File: config.mk
export PLATFORM = ihp-sg13g2
export DESIGN_NAME = uart_rx_controller_flat
export DESIGN_NICKNAME = d
export VERILOG_FILES = /design/src/rtl/uart_rx_controller_pkg.sv /design/src/rtl/uart_rx_controller_if.sv /design/src/rtl/uart_rx_controller_rx_frame_fifo.sv /design/src/rtl/uart_rx_controller.sv /design/src/flat_wrapper.sv
export SDC_FILE = /design/constraint.sdc
export NUM_CORES = 1
export LEC_CHECK = 0
export BUFFER_PORTS_ARGS = -buffer_cell sg13g2_buf_2
export CORE_MARGIN = 22
export CORE_UTILIZATION = 50
export DETAILED_ROUTE_END_ITERATION = 12
export PLACE_DENSITY = 0.72
export SLEW_MARGIN = 20
export SYNTH_ARGS = -nofsm -noshare
export SYNTH_HDL_FRONTEND = slang
export SYNTH_SLANG_ARGS = --single-unit
File: constraint.sdc
create_clock -name clock -period 2.3 [get_ports clock]
set_clock_uncertainty 0.05 [all_clocks]
set_input_delay 0.46 -clock clock [delete_from_list [all_inputs] [get_ports clock]]
set_output_delay 0.46 -clock clock [all_outputs]
set_load 0.05 [all_outputs]
File: src/rtl/uart_rx_controller_pkg.sv
// Shared types for the UART receive-path controller: FSM state codes,
// error-flag bit positions and the frame entry stored in the FIFO.
package uart_rx_ctrl_pkg;

   typedef enum logic [1:0] {
      ST_DISABLED   = 2'd0,
      ST_RESET_HOLD = 2'd1,
      ST_IDLE       = 2'd2,
      ST_RECEIVING  = 2'd3
   } rx_ctrl_state_e;

   localparam int unsigned ERR_STOP   = 2;
   localparam int unsigned ERR_START  = 1;
   localparam int unsigned ERR_PARITY = 0;

   localparam int unsigned ERR_W   = 3;
   localparam int unsigned DATA_W  = 8;
   localparam int unsigned ENTRY_W = ERR_W + DATA_W;

   typedef struct packed {
      logic [ERR_W-1:0]  err;
      logic [DATA_W-1:0] data;
   } frame_entry_t;

   // True when any receiver error flag is set for the frame.
   function automatic logic has_error(input logic [ERR_W-1:0] e);
      return e[ERR_STOP] | e[ERR_START] | e[ERR_PARITY];
   endfunction

endpackage

File: src/rtl/uart_rx_controller_if.sv
// Host-side frame stream: head of the frame FIFO offered with valid/ready.
interface uart_rx_controller_if;
   import uart_rx_ctrl_pkg::*;

   logic              out_valid;
   logic              out_ready;
   logic [DATA_W-1:0] out_data;
   logic [ERR_W-1:0]  out_error;

   modport master (output out_valid, output out_data, output out_error, input out_ready);
   modport slave  (input out_valid, input out_data, input out_error, output out_ready);

endinterface

File: src/rtl/uart_rx_controller_rx_frame_fifo.sv
// Small synchronous FIFO of received frames. A push while full is ignored
// unless a pop happens in the same cycle; the head reads as zero when empty.
module rx_frame_fifo
   import uart_rx_ctrl_pkg::*;
#(
   parameter int unsigned DEPTH = 4
) (
   input  logic         clock,
   input  logic         reset,
   input  logic         push,
   input  frame_entry_t wr_entry,
   input  logic         pop,
   output frame_entry_t rd_entry,
   output logic         full,
   output logic         empty
);

   localparam int unsigned PTR_W = (DEPTH > 1) ? $clog2(DEPTH) : 1;
   localparam int unsigned CNT_W = PTR_W + 1;

   frame_entry_t     mem [DEPTH];
   logic [PTR_W-1:0] wr_ptr;
   logic [PTR_W-1:0] rd_ptr;
   logic [CNT_W-1:0] count;
   logic             do_push;
   logic             do_pop;

   assign empty    = (count == '0);
   assign full     = (count == CNT_W'(DEPTH));
   assign do_pop   = pop && !empty;
   assign do_push  = push && (!full || do_pop);
   assign rd_entry = empty ? '0 : mem[rd_ptr];

   // Pointer and occupancy bookkeeping; pointers wrap on the power-of-two depth.
   always_ff @(posedge clock) begin
      if (reset) begin
         wr_ptr <= '0;
         rd_ptr <= '0;
         count  <= '0;
      end else begin
         if (do_push) wr_ptr <= wr_ptr + PTR_W'(1);
         if (do_pop)  rd_ptr <= rd_ptr + PTR_W'(1);
         if (do_push && !do_pop)      count <= count + CNT_W'(1);
         else if (do_pop && !do_push) count <= count - CNT_W'(1);
      end
   end

   // Entry storage; contents are don't-care until written.
   always_ff @(posedge clock) begin
      if (do_push) mem[wr_ptr] <= wr_entry;
   end

endmodule

File: src/rtl/uart_rx_controller.sv
// UART receive-path controller: sequences the receiver's reset and
// configuration, turns frame completions into FIFO entries and keeps
// overrun / error-count status.
//
// state       | meaning
// ------------+-------------------------------------------------------------
// DISABLED    | receiver held in reset, waiting for an enabling cfg_write
// RESET_HOLD  | receiver held in reset for RESET_HOLD_CYCLES after new config
// IDLE        | receiver running, between frames; config may be applied
// RECEIVING   | frame in progress; config writes parked as pending
module uart_rx_controller
   import uart_rx_ctrl_pkg::*;
#(
   parameter int unsigned FIFO_DEPTH        = 4,
   parameter int unsigned RESET_HOLD_CYCLES = 2,
   parameter logic [1:0]  DEFAULT_BAUD      = 2'b10,
   parameter logic [1:0]  DEFAULT_PARITY    = 2'b01
) (
   input  logic                        clock,
   input  logic                        reset,
   input  logic                        cfg_write,
   input  logic                        cfg_enable,
   input  logic [1:0]                  cfg_baud,
   input  logic [1:0]                  cfg_parity,
   input  logic                        cfg_drop_errors,
   input  logic                        clear_status,
   input  logic                        rx_active,
   input  logic                        rx_done,
   input  logic [ERR_W-1:0]            rx_error,
   input  logic [DATA_W-1:0]           rx_data,
   output logic                        rx_reset_n,
   output logic [1:0]                  baud_rate,
   output logic [1:0]                  parity_type,
   uart_rx_controller_if.master        out_if,
   output logic                        overrun,
   output logic [7:0]                  err_count,
   output logic                        cfg_busy
);

   localparam logic [1:0] S_DISABLED   = ST_DISABLED;
   localparam logic [1:0] S_RESET_HOLD = ST_RESET_HOLD;
   localparam logic [1:0] S_IDLE       = ST_IDLE;
   localparam logic [1:0] S_RECEIVING  = ST_RECEIVING;

   localparam int unsigned  HOLD_W    = (RESET_HOLD_CYCLES > 1) ? $clog2(RESET_HOLD_CYCLES) : 1;
   localparam logic [HOLD_W-1:0] HOLD_LOAD = HOLD_W'(RESET_HOLD_CYCLES - 1);

   logic [1:0]        state_q;
   logic [1:0]        state_d;
   logic [HOLD_W-1:0] hold_q;
   logic              rx_done_q;
   logic              rx_active_q;
   logic              pend_q;
   logic [1:0]        pend_baud_q;
   logic [1:0]        pend_parity_q;
   logic              drop_q;

   logic              apply_cfg;
   logic              apply_pend;
   logic              pend_set;
   logic              pend_clr;

   logic              live;
   logic              done_rise;
   logic              active_fall;
   logic              frame_end;
   logic              err_evt;
   logic              push_req;
   logic              pop;
   logic              fifo_full;
   logic              fifo_empty;
   logic              lost;
   frame_entry_t      wr_entry;
   frame_entry_t      rd_entry;

   // A done level that was already high while disabled or in reset hold is
   // tracked by rx_done_q, so it cannot show up as an edge after re-enable.
   assign live        = (state_q == S_IDLE) || (state_q == S_RECEIVING);
   assign done_rise   = live && rx_done && !rx_done_q;
   assign active_fall = rx_active_q && !rx_active;
   assign frame_end   = done_rise || active_fall;
   assign err_evt     = done_rise && has_error(rx_error);
   assign push_req    = done_rise && !(drop_q && has_error(rx_error));
   assign pop         = out_if.out_valid && out_if.out_ready;
   assign lost        = push_req && fifo_full && !pop;
   assign wr_entry    = '{err: rx_error, data: rx_data};
   assign cfg_busy    = pend_q || (state_q == S_RESET_HOLD);

   assign out_if.out_valid = !fifo_empty;
   assign out_if.out_data  = rd_entry.data;
   assign out_if.out_error = rd_entry.err;

   // Next-state and config-apply decisions.
   always_comb begin
      state_d    = state_q;
      apply_cfg  = 1'b0;
      apply_pend = 1'b0;
      pend_set   = 1'b0;
      pend_clr   = 1'b0;
      case (state_q)
         S_DISABLED: begin
            if (cfg_write && cfg_enable) begin
               state_d   = S_RESET_HOLD;
               apply_cfg = 1'b1;
            end
         end
         S_RESET_HOLD: begin
            if (cfg_write) begin
               if (cfg_enable) begin
                  state_d   = S_RESET_HOLD;
                  apply_cfg = 1'b1;
               end else begin
                  state_d = S_DISABLED;
               end
            end else if (hold_q == '0) begin
               state_d = S_IDLE;
            end
         end
         S_IDLE: begin
            if (cfg_write) begin
               if (cfg_enable) begin
                  state_d   = S_RESET_HOLD;
                  apply_cfg = 1'b1;
               end else begin
                  state_d = S_DISABLED;
               end
            end else if (rx_active) begin
               state_d = S_RECEIVING;
            end
         end
         S_RECEIVING: begin
            if (cfg_write && !cfg_enable) begin
               state_d  = S_DISABLED;
               pend_clr = 1'b1;
            end else if (frame_end) begin
               pend_clr = 1'b1;
               if (cfg_write) begin
                  state_d   = S_RESET_HOLD;
                  apply_cfg = 1'b1;
               end else if (pend_q) begin
                  state_d    = S_RESET_HOLD;
                  apply_pend = 1'b1;
               end else begin
                  state_d = S_IDLE;
               end
            end else if (cfg_write) begin
               pend_set = 1'b1;
            end
         end
         default: state_d = S_DISABLED;
      endcase
   end

   // State, reset-hold down-counter, receiver reset and applied config.
   always_ff @(posedge clock) begin
      if (reset) begin
         state_q     <= S_DISABLED;
         hold_q      <= '0;
         rx_reset_n  <= 1'b0;
         baud_rate   <= DEFAULT_BAUD;
         parity_type <= DEFAULT_PARITY;
      end else begin
         state_q    <= state_d;
         rx_reset_n <= (state_d == S_IDLE) || (state_d == S_RECEIVING);
         if (apply_cfg || apply_pend) begin
            hold_q <= HOLD_LOAD;
         end else if ((state_q == S_RESET_HOLD) && (hold_q != '0)) begin
            hold_q <= hold_q - HOLD_W'(1);
         end
         if (apply_cfg) begin
            baud_rate   <= cfg_baud;
            parity_type <= cfg_parity;
         end else if (apply_pend) begin
            baud_rate   <= pend_baud_q;
            parity_type <= pend_parity_q;
         end
      end
   end

   // Pending config parked during a frame; the latest write wins.
   always_ff @(posedge clock) begin
      if (reset) begin
         pend_q        <= 1'b0;
         pend_baud_q   <= '0;
         pend_parity_q <= '0;
      end else if (pend_clr) begin
         pend_q <= 1'b0;
      end else if (pend_set) begin
         pend_q        <= 1'b1;
         pend_baud_q   <= cfg_baud;
         pend_parity_q <= cfg_parity;
      end
   end

   // Edge-detect history and the drop-on-error filter setting.
   always_ff @(posedge clock) begin
      if (reset) begin
         rx_done_q   <= 1'b0;
         rx_active_q <= 1'b0;
         drop_q      <= 1'b0;
      end else begin
         rx_done_q   <= rx_done;
         rx_active_q <= rx_active;
         if (cfg_write) drop_q <= cfg_drop_errors;
      end
   end

   // Sticky overrun and saturating error count; a same-cycle event beats clear.
   always_ff @(posedge clock) begin
      if (reset) begin
         overrun   <= 1'b0;
         err_count <= '0;
      end else begin
         if (lost)              overrun <= 1'b1;
         else if (clear_status) overrun <= 1'b0;
         if (clear_status)                      err_count <= {7'd0, err_evt};
         else if (err_evt && err_count != 8'hFF) err_count <= err_count + 8'd1;
      end
   end

   rx_frame_fifo #(
      .DEPTH (FIFO_DEPTH)
   ) u_fifo (
      .clock    (clock),
      .reset    (reset),
      .push     (push_req),
      .wr_entry (wr_entry),
      .pop      (pop),
      .rd_entry (rd_entry),
      .full     (fifo_full),
      .empty    (fifo_empty)
   );

endmodule

File: src/flat_wrapper.sv
// flat-port wrapper written by rule: the top's interface ports become plain ports
module uart_rx_controller_flat import uart_rx_ctrl_pkg::*;
#(
   parameter int unsigned FIFO_DEPTH        = 4,
   parameter int unsigned RESET_HOLD_CYCLES = 2,
   parameter logic [1:0]  DEFAULT_BAUD      = 2'b10,
   parameter logic [1:0]  DEFAULT_PARITY    = 2'b01
)
  (clock, reset, cfg_write, cfg_enable, cfg_baud, cfg_parity, cfg_drop_errors, clear_status, rx_active, rx_done, rx_error, rx_data, rx_reset_n, baud_rate, parity_type, overrun, err_count, cfg_busy, out_if_out_valid, out_if_out_data, out_if_out_error, out_if_out_ready);
  uart_rx_controller_if out_if_i ();
  input  logic clock;
  input  logic reset;
  input  logic cfg_write;
  input  logic cfg_enable;
  input  logic [1:0] cfg_baud;
  input  logic [1:0] cfg_parity;
  input  logic cfg_drop_errors;
  input  logic clear_status;
  input  logic rx_active;
  input  logic rx_done;
  input  logic [ERR_W-1:0] rx_error;
  input  logic [DATA_W-1:0] rx_data;
  output logic rx_reset_n;
  output logic [1:0] baud_rate;
  output logic [1:0] parity_type;
  output logic overrun;
  output logic [7:0] err_count;
  output logic cfg_busy;
  output wire logic [$bits(out_if_i.out_valid)-1:0] out_if_out_valid;
  output wire logic [$bits(out_if_i.out_data)-1:0] out_if_out_data;
  output wire logic [$bits(out_if_i.out_error)-1:0] out_if_out_error;
  input wire logic [$bits(out_if_i.out_ready)-1:0] out_if_out_ready;
  assign out_if_out_valid = out_if_i.out_valid;
  assign out_if_out_data = out_if_i.out_data;
  assign out_if_out_error = out_if_i.out_error;
  assign out_if_i.out_ready = out_if_out_ready;
  uart_rx_controller #(.FIFO_DEPTH(FIFO_DEPTH), .RESET_HOLD_CYCLES(RESET_HOLD_CYCLES), .DEFAULT_BAUD(DEFAULT_BAUD), .DEFAULT_PARITY(DEFAULT_PARITY)) u_core (.clock(clock), .reset(reset), .cfg_write(cfg_write), .cfg_enable(cfg_enable), .cfg_baud(cfg_baud), .cfg_parity(cfg_parity), .cfg_drop_errors(cfg_drop_errors), .clear_status(clear_status), .rx_active(rx_active), .rx_done(rx_done), .rx_error(rx_error), .rx_data(rx_data), .rx_reset_n(rx_reset_n), .baud_rate(baud_rate), .parity_type(parity_type), .out_if(out_if_i), .overrun(overrun), .err_count(err_count), .cfg_busy(cfg_busy));
endmodule
==> run metrics, run 1 <==
outcome finished with violations; failing checks fanout limit; Cell Chain, Critical Path buf_2, mux4_1, and2_1, buf_2; placed inst area ~7700 µm²; DIE AREA 25600 µm²; cts bufs inserted 17; Die Y 160 µm; Critical R2R Capture u_core.u_fifo.mem[1][5]; hold buffer count at cts 0; post-synthesis register bit count 77; Vias 2538; crit end category output pin; Final Hold Fails 0; post_cts resized 0; global route overflow 0; Finished Layout Cells 465; area grow syn2layout 20.6%; Seq pwr share 64.7%; CTS tree done; Tot Pwr 2.98 mW; yosys warns 1; largest net degree at the start of global routing 17; Simple-Gate Fraction of Synth Area 13.4%; CTS Root Buffer Type buf_4; first-pass GRT wire length 17500 µm; drt initial violations 141; Clk pwr share 29.3%; n_diodes 0; hold slack 0.251 ns; crit-path max cell delay between 0.3 and 0.4 ns; Crit Path Class reg2out; most used cell along the critical path buf_2; kind of cell adding the most delay to the critical path buffers and inverters; TritonRoute pass-1 iters 4; placed insts 445; R2R cell count 6; worst skew pair latency 0.33 ns; Tmin final 1.95 ns; Reg2Reg Setup Slack 0.65 ns; # rows 30; Final Util 61.8%; DRC 0; setup violators final 0; Compound-Gate Fraction of Synth Area 6.80%; layout cell share with drive strength beyond 1 16.1%; max-fanout violation count 1; setup tns final 0 ns; Post-Syn Instances 316; sequential element share of the synthesized area between 50% and 60%; vias in the first global route 2676; maximum vdd drop roughly 14000 µV; DR vias/cell 5.46; Slowest cell on crit path dfrbpq_1; clock buffer depth 2; Mapped Area 6720 µm²; Worst-Margin Slew 0.401 ns; fin area 8100 µm²; Slew headroom 84.0%; XOR/XNOR Fraction of Synth Area 1.08%; drt wl/cell 23.8 µm; switching power 0.448 mW; Req. time, crit path 1.79 ns; final setup margin 0.350 ns; largest family of logic cells by synthesized area multiplexers; HP Start rx_active; cell internal pwr 2.53 mW; most frequent cells in the layout dfrbpq_1, tiehi, buf_2, mux2_1, nand2_1; worst flop-to-flop path startpoint u_core.state_q[1]; Post-CTS Repair Setup Buffers 0; pwr dens 368 nW/µm²; final worst-path cycle share 84.8%; hold depth 2; mux cell area share after synthesis 19.1%; tap cell count 0; All-Layer GR Usage 6.09%; combinational power share 6.1%; buffers plus inverters on the worst setup path 2; final wirelength 11100 µm; Clk pin slew, worst setup/hold paths approximately 0.030 ns; PortBufs 50; Hold Path Class in2reg; HPWL after DPL 8730 µm; Final Wtd Congestion 0.499; nets@finish about 490; htree depth 4; Avg Synthesized Cell Area 21.3 µm²; Slew Limit Fails 0; # clock sinks 77; Fmax ~500 MHz; initial antenna violation count 0; CP arrival 1.44 ns; crit path launch type flip-flop; number of max-cap violations 0; critical path fanouts, max 6; DP Worst Slack between 0.3 and 0.4 ns; LEAKAGE around 350 nW; RSZ-0062 raised after global routing false; switch share 15.0%; Initial Util 51.2%; Final ANT Viol Nets 0; IO Pins approximately 50; core area between 10000 and 15000 µm²; Die Width 160 µm; Hold Path End u_core.rx_active_q; Yosys cell types 32; top_reg_cell synth dfrbpq_1
==> flip-flops by register name, summed over array words and instances (netlist names), named ones only <==
name,flops
u_core.u_fifo.mem,44
u_core.hold_q,1
u_core.overrun,1
u_core.pend_q,1
u_core.rx_done_q,1
u_core.rx_active_q,1
u_core.u_fifo.rd_ptr,2
u_core.baud_rate,2
u_core.u_fifo.count,3
u_core.pend_parity_q,2
u_core.u_fifo.wr_ptr,2
u_core.pend_baud_q,2
u_core.parity_type,2
u_core.drop_q,1
u_core.err_count,8
u_core.state_q,2
==> synth_stat cells (4+ instances only) <==
cell      count  share of area, %
a21oi_1      21               2.8
a221oi_1      5               1.1
a22oi_1       6              0.97
and2_1       19               2.6
buf_1         7              0.76
buf_4         5               1.1
dfrbpq_1     77                56
inv_1        13               1.1
mux2_1       42                11
mux2_2        5               1.5
mux4_1       11               6.2
nand2_1      24               2.6
nand2b_1      8               1.1
nand3_1       8               1.1
nor2_1       17               1.8
nor2b_1      10               1.3
nor3_1        5              0.67
o21ai_1      10               1.3
xnor2_1       4              0.86
==> power by group through the flow <==
stage	clock (mW)	combinational, mW	sequential, mW
finish	0.871	0.181	1.93
global route	0.946	0.198	1.93
CTS	0.895	0.180	1.93
detailed placement	0	0.179	1.95
global placement	0	0.175	1.94
floorplan	0	0.128	1.94
==> worst reg2reg max path: stages (launching register included) <==
cell and delay [ns]:
dfrbpq_1 0.24, nand3b_1 0.21, a221oi_1 0.29, nand2_1 0.15
or2_2 0.22, buf_1 0.19, mux2_2 0.18
==> final cells by class <==
type                    instances  area, µm²
tie cells                      77        559
repair buffers                 67        579
inverters                      13       70.8
flip-flops and latches         77       3770
multi-input cells             211       2710
clock buffers                  17        392
clock inverters                 3       16.3
fillers                       678       5020
==> layer usage <==
metal	vias to the layer above	wire length [µm]	global-route usage [%]
Metal4	0	119	0
Metal1	1408	-	-
Metal5	-	0	0
Metal3	30	4620	9.19
Metal2	1100	6350	16.0
==> worst max-delay path by stage <==
stage	from	endpoint	depth (start not counted)
3_5_place_dp	rx_error[2]	u_core.u_fifo.mem[1][5]	7
3_3_place_gp	rx_error[2]	u_core.u_fifo.mem[1][5]	7
6_report	flip-flop	out_if_out_data[3]	4
2_1_floorplan	rx_error[2]	u_core.u_fifo.mem[1][0]	6
5_1_grt	flip-flop	out_if_out_data[6]	4
4_1_cts	flip-flop	out_if_out_data[3]	4
==> cell families (layout without fill, tap and decap cells) <==
kind of cell | count (synthesis) | in the layout
AOI/OAI and AO/OA | 45 | 45
xor gates and xnor gates | 5 | 5
buffers and inverters | 27 | 100
DFF | 77 | 77
muxes | 58 | 58
other | 1 | 77
and+or+nand+nor | 103 | 103
(Power assumes the default switching activity.)
==> run 2, diff against run 1 <==
--- a/config.mk
+++ b/config.mk
@@ -5,6 +5,7 @@
 export SDC_FILE = /design/constraint.sdc
 export NUM_CORES = 1
 export LEC_CHECK = 0
+export ABC_AREA = 1
 export BUFFER_PORTS_ARGS = -buffer_cell sg13g2_buf_2
 export CORE_MARGIN = 22
 export CORE_UTILIZATION = 50
==> constraint.sdc (replaced) <==
create_clock -name clock -period 1.8 [get_ports clock]
set_clock_uncertainty 0.05 [all_clocks]
set_input_delay 0.36 -clock clock [delete_from_list [all_inputs] [get_ports clock]]
set_output_delay 0.36 -clock clock [all_outputs]
set_load 0.05 [all_outputs]
==> run metrics, run 2 <==
max FFs per register 44 (unchanged); global route overflow 0 (unchanged); core area 13200 µm² (+0.83%); final setup margin 0.118 ns (-0.233 ns); Yosys cell types 25 (-22%); crit end category output pin; IO Pins 51 (unchanged); main area contributors after synthesis dfrbpq_1, o21ai_1, nand2_1; pwr dens 537 nW/µm² (+46%); Slowest cell on crit path buf_1; outcome finished with violations; kind of cell adding the most delay to the critical path buffers and inverters; CTS tree done; yosys warns 1 (unchanged); Vias 3198 (+26%); filler instances 746 (+10%); maximum vdd drop 7250 µV (-50%); Fmax 594 MHz; layout cell share with drive strength beyond 1 14.8% (-1.3 points); LEAKAGE 342 nW (-3.6%); Avg Synthesized Cell Area 15.2 µm² (-29%); drt wl/cell 20.1 µm (-16%); Post-CTS Repair Setup Buffers 0 (unchanged); nets@finish 624 (+28%); DIE AREA 25900 µm² (+1.2%); Synth area leader dfrbpq_1; number of max-cap violations 0 (unchanged); RSZ-0062 raised after global routing false; area of the multi-input gates 2570 µm² (-5.2%); setup violators final 0 (unchanged); CTS Root Buffer Type buf_4; CP arrival 1.27 ns (-0.17 ns); cts bufs inserted 17 (unchanged); vias in the first global route 3148 (+18%); most common cell in the netlist dfrbpq_1; htree depth 4 (unchanged); flip-flop and latch area 3770 µm² (unchanged); n_diodes 0 (unchanged); TritonRoute pass-1 iters 4 (unchanged); most frequent cells in the layout dfrbpq_1, tiehi, nand2_1, o21ai_1, inv_1; crit path launch type flip-flop; area share of the largest cell type after synthesis 55.2% (-0.93 points); HPWL after DPL 9600 µm (+10%); worst skew pair latency 0.33 ns (about the same); hold slack 0.137 ns (-0.114 ns); Cell Chain, Critical Path inv_1, buf_1, nand3_1, a21oi_1, buf_2; critical path fanouts, max 8 (+2); drt initial violations 126 (-11%); final worst-path cycle share between 90 and 100%; Worst-Margin Slew 0.258 ns (-0.143 ns); Final Hold Fails 0 (unchanged); final wirelength 12100 µm (+8.8%); crit-path max cell delay 0.20 ns (-0.17 ns); max-fanout violation count 1 (unchanged); hold buffer count at cts 0 (unchanged); DRC 0 (unchanged); setup tns final 0 ns (unchanged); Clk pin slew, worst setup/hold paths 0.03 ns (about the same); Slew headroom 89.7% (+5.7 points); Die Width 161 µm (+0.60%); Mapped Area 6830 µm² (+1.7%); Final ANT Viol Nets 0 (unchanged); Reg2Reg Setup Slack 0.39 ns (-0.26 ns); area grow syn2layout 21.0%; Req. time, crit path 1.39 ns (-0.40 ns); # rows 30 (unchanged); top_reg_cell synth dfrbpq_1; first-pass GRT wire length 18800 µm (+7.2%); Initial Util 51.7% (+0.43 points); Die Y 161 µm (+0.60%); buffers plus inverters on the worst setup path 3 (+1); tap cell count 0 (unchanged); failing checks fanout limit; Final Wtd Congestion 0.520 (+4.3%); post-synthesis register bit count 77 (unchanged); clock buffer depth 2 (unchanged); Top reg by flops u_core.u_fifo.mem; Slew Limit Fails 0 (unchanged); Post-Syn Instances 451 (+43%); Largest regs u_core.u_fifo.mem: 44 flops, u_core.err_count: 8 flops, u_core.u_fifo.count: 3 flops; Tmin final 1.68 ns; initial antenna violation count 0 (unchanged); DP Worst Slack 0.220 ns (-0.0930 ns); All-Layer GR Usage 6.42% (+0.33 points); sequential element share of the synthesized area 55.2% (-0.93 points); largest net degree at the start of global routing 17 (unchanged); DR vias/cell 5.32 (-2.5%); PortBufs 50 (unchanged); # clock sinks 77 (unchanged); Final Util 62.5% (+0.73 points); most instantiated cells after synthesis dfrbpq_1, nand2_1, o21ai_1, inv_1, a21oi_1; Hold Path Class in2reg; Crit Path Class reg2out
==> run 2: cell types whose count changed after synthesis, moves of 6 or more <==
| cell | before | now |
|---|---|---|
| nor3_1 | 5 | 12 |
| nand2_1 | 24 | 75 |
| nand2b_1 | 8 | 29 |
| inv_1 | 13 | 59 |
| nor2b_1 | 10 | 4 |
| nand3_1 | 8 | 18 |
| a21oi_1 | 21 | 45 |
| o21ai_1 | 10 | 72 |
| nand2_2 | 0 | 7 |
| mux2_1 | 42 | 0 |
| and2_1 | 19 | 0 |
| mux4_1 | 11 | 0 |
==> run 2: timing repair <==
item	in CTS	in global routing
gates resized for setup	2	6
endpoints found under the setup margin	7	7
cloned	0	0
pin swaps	0	0
endpoints found under the hold margin	0	0
==> run 2: where the power goes <==
part	internal [mW]	total (mW)	switching [mW]
sequential	2.46	2.51	0.0489
combinational	0.248	0.813	0.565
clock	0.674	1.12	0.442
total	3.39	4.44	1.06
==> run 2: final cells by class <==
| type | count | share of cell area, % |
|---|---|---|
| clock buffers | 17 | 4.74 |
| clock inverters | 3 | 0.198 |
| inverters | 60 | 4.06 |
| multi-input cells | 296 | 31.1 |
| flip-flops and latches | 77 | 45.6 |
| tie cells | 77 | 6.76 |
| repair buffers | 71 | 7.48 |
==> run 2: final timing paths <==
kind,to,cells past startpoint,start
worst min register to register,u_core.u_fifo.mem[0][1],2,u_core.u_fifo.mem[0][1]
worst max-delay path,out_if_out_error[0],5,flip-flop
worst max register to register,u_core.u_fifo.mem[3][1],7,u_core.state_q[1]
worst min-delay path,u_core.rx_done_q,2,rx_done
==> run 2: logic make-up after synthesis <==
| family | after synthesis | synth area share [%] |
|---|---|---|
| compound gates | 120 | 16.1 |
| xor+xnor | 1 | 0.212 |
| buf+inv | 77 | 7.14 |
| flops | 77 | 55.2 |
| other cells | 1 | 0.106 |
| simple gates | 175 | 21.2 |
==> run 2: through the flow <==
stage / total power [mW] / cell area (µm²) / cells
final: 4.44 / 8270 / 601
after global routing: 4.60 / 8270 / 601
after CTS: 4.45 / 8250 / 601
after detailed placement: 3.32 / 7830 / 581
after global placement: 3.31 / 7830 / 581
after floorplan: 3.08 / 7380 / 527
==> run 2: routing by layer <==
layer   routed length, µm  track usage [%]  part of all wire [%]  vias to the layer above
Metal5                 24                0                  0.20                        -
Metal1                  -                -                     -                     1748
Metal2               6730             16.9                    56                     1393
Metal3               5020             9.68                    42                       54
Metal4                283                0                   2.3                        3
==> run 2: worst register-to-register path: stages (launching register included) <==
cell and delay (ns):
dfrbpq_1 0.23, nand3_1 0.18, a21oi_2 0.18, nand2_2 0.11, nor2b_2 0.11, nand2_2 0.14
buf_1 0.17, o21ai_1 0.12
==> run 3, diff against run 2 <==
--- a/config.mk
+++ b/config.mk
@@ -11,6 +11,7 @@
 export CORE_UTILIZATION = 50
 export DETAILED_ROUTE_END_ITERATION = 12
 export PLACE_DENSITY = 0.72
+export RECOVER_POWER = 25
 export SLEW_MARGIN = 20
 export SYNTH_ARGS = -nofsm -noshare
 export SYNTH_HDL_FRONTEND = slang
==> run metrics, run 3 (synthesized netlist as in run 2, its figures left out) <==
Slew headroom 90.1% (+0.41 points); crit end category output pin; Tmin final 1.67 ns (-0.0135 ns); cts bufs inserted 17 (unchanged); worst skew pair latency 0.33 ns (about the same); Fmax 599 MHz (+0.81%); final worst-path cycle share 92.7% (-0.75 points); kind of cell adding the most delay to the critical path buffers and inverters; maximum vdd drop 7250 µV (about the same); Slew Limit Fails 0 (unchanged); drt initial violations 144 (+14%); PortBufs 50 (unchanged); Worst-Margin Slew 0.248 ns (-0.0103 ns); core area 13200 µm² (unchanged); failing checks fanout limit; drt wl/cell 20.0 µm (-0.12%); critical path fanouts, max 8 (unchanged); setup tns final 0 ns (unchanged); HPWL after DPL 9600 µm (unchanged); global route overflow 0 (unchanged); Crit Path Class reg2out; Cell Chain, Critical Path inv_1, buf_1, nand3_1, a21oi_1, buf_2; max FFs per register 44 (unchanged); Die Width 161 µm (unchanged); CTS tree done; LEAKAGE 342 nW (-0.11%); max-fanout violation count 1 (unchanged); post_cts resized 2 (unchanged); worst flop-to-flop path startpoint u_core.state_q[1]; crit-path max cell delay 0.20 ns (about the same); vias in the first global route 3148 (unchanged); setup violators final 0 (unchanged); Die Y 161 µm (unchanged); area grow syn2layout 20.3%; number of max-cap violations 0 (unchanged); Final Wtd Congestion 0.520 (unchanged); final wirelength 12000 µm (-0.12%); Final Util 62.2% (-0.33 points); Reg2Reg Setup Slack 0.23 ns (-0.16 ns); R2R cell count 7 (unchanged); n_diodes 0 (unchanged); Vias 3176 (-0.69%); crit path launch type flip-flop; Largest regs u_core.u_fifo.mem: 44 flops, u_core.err_count: 8 flops, u_core.u_fifo.count: 3 flops; Slowest cell on crit path buf_1; # clock sinks 77 (unchanged); layout cell share with drive strength beyond 1 11.6% (-3.2 points); largest net degree at the start of global routing 17 (unchanged); DR vias/cell 5.28 (-0.69%); Top reg by flops u_core.u_fifo.mem; Clk pin slew, worst setup/hold paths 0.03 ns (about the same); hold slack 0.138 ns (+0.00118 ns); most frequent cells in the layout dfrbpq_1, tiehi, nand2_1, o21ai_1, inv_1; nets@finish 624 (unchanged); buffers plus inverters on the worst setup path 3 (unchanged); # rows 30 (unchanged); Final ANT Viol Nets 0 (unchanged); All-Layer GR Usage 6.42% (unchanged); TritonRoute pass-1 iters 4 (unchanged); fin area 8220 µm² (-0.53%); Critical R2R Capture u_core.u_fifo.mem[3][1]; Final Hold Fails 0 (unchanged); htree depth 4 (unchanged); Hold Path End u_core.rx_done_q; CTS Root Buffer Type buf_4; outcome finished with violations; Hold Path Class in2reg; RSZ-0062 raised after global routing false; CP arrival 1.26 ns (about the same); initial antenna violation count 0 (unchanged); clock buffer depth 2 (unchanged); Post-CTS Repair Setup Buffers 0 (unchanged); DRC 0 (unchanged); pwr dens 539 nW/µm² (+0.38%); DIE AREA 25900 µm² (unchanged); tap cell count 0 (unchanged); hold buffer count at cts 0 (unchanged); HP Start rx_done; IO Pins 51 (unchanged); hold depth 2 (unchanged); Req. time, crit path 1.39 ns (about the same); placed inst area 7830 µm² (unchanged); first-pass GRT wire length 18800 µm (unchanged); Initial Util 51.7% (unchanged)
-- run 3: cell types whose count changed in the layout (fill, tap and decap cells not counted) --
cell,change
nor2_1,+1
nand2_1,+2
nor2_2,-1
buf_1,+15
nand2_2,-2
a21oi_2,-1
a21oi_1,+1
buf_2,-15
-- run 3: layout make-up --
type                       instances  area (µm²)
tie                               77         559
inverter                          60         336
timing repair buffer              71         591
clock buffer                      17         392
fill                             755        5000
clock inverter                     3        16.3
multi-input combinational        296        2560
sequential                        77        3770
-- run 3: worst max path at each step --
| stage | from | end | cells past startpoint |
|---|---|---|---|
| after global placement | rx_error[0] | u_core.u_fifo.mem[3][10] | 9 |
| after global routing | flip-flop | out_if_out_error[0] | 5 |
| after floorplan | u_core.u_fifo.count[0] | out_if_out_data[0] | 5 |
| final | flip-flop | out_if_out_data[3] | 5 |
| after detailed placement | rx_error[0] | u_core.u_fifo.mem[3][10] | 9 |
| after CTS | u_core.u_fifo.count[0] | out_if_out_data[3] | 6 |
-- run 3: through the flow --
stage          instances  worst slack (ns)  total power [mW]
5_1_grt              601            0.0312              4.60
2_1_floorplan        527             0.340              3.08
6_report             601             0.131              4.43
3_5_place_dp         581             0.220              3.32
3_3_place_gp         581             0.248              3.31
4_1_cts              601           0.00508              4.45
-- run 3: routing by layer --
metal	wire, µm	global-route usage, %	up-vias
Metal5	0	0	-
Metal4	255	0	0
Metal3	5020	9.68	46
Metal2	6770	16.9	1382
Metal1	-	-	1748
-- run 3: where the power goes --
group          internal (mW)  switching [mW]
Clock                  0.674           0.439
Sequential              2.46          0.0489
Combinational          0.245           0.564
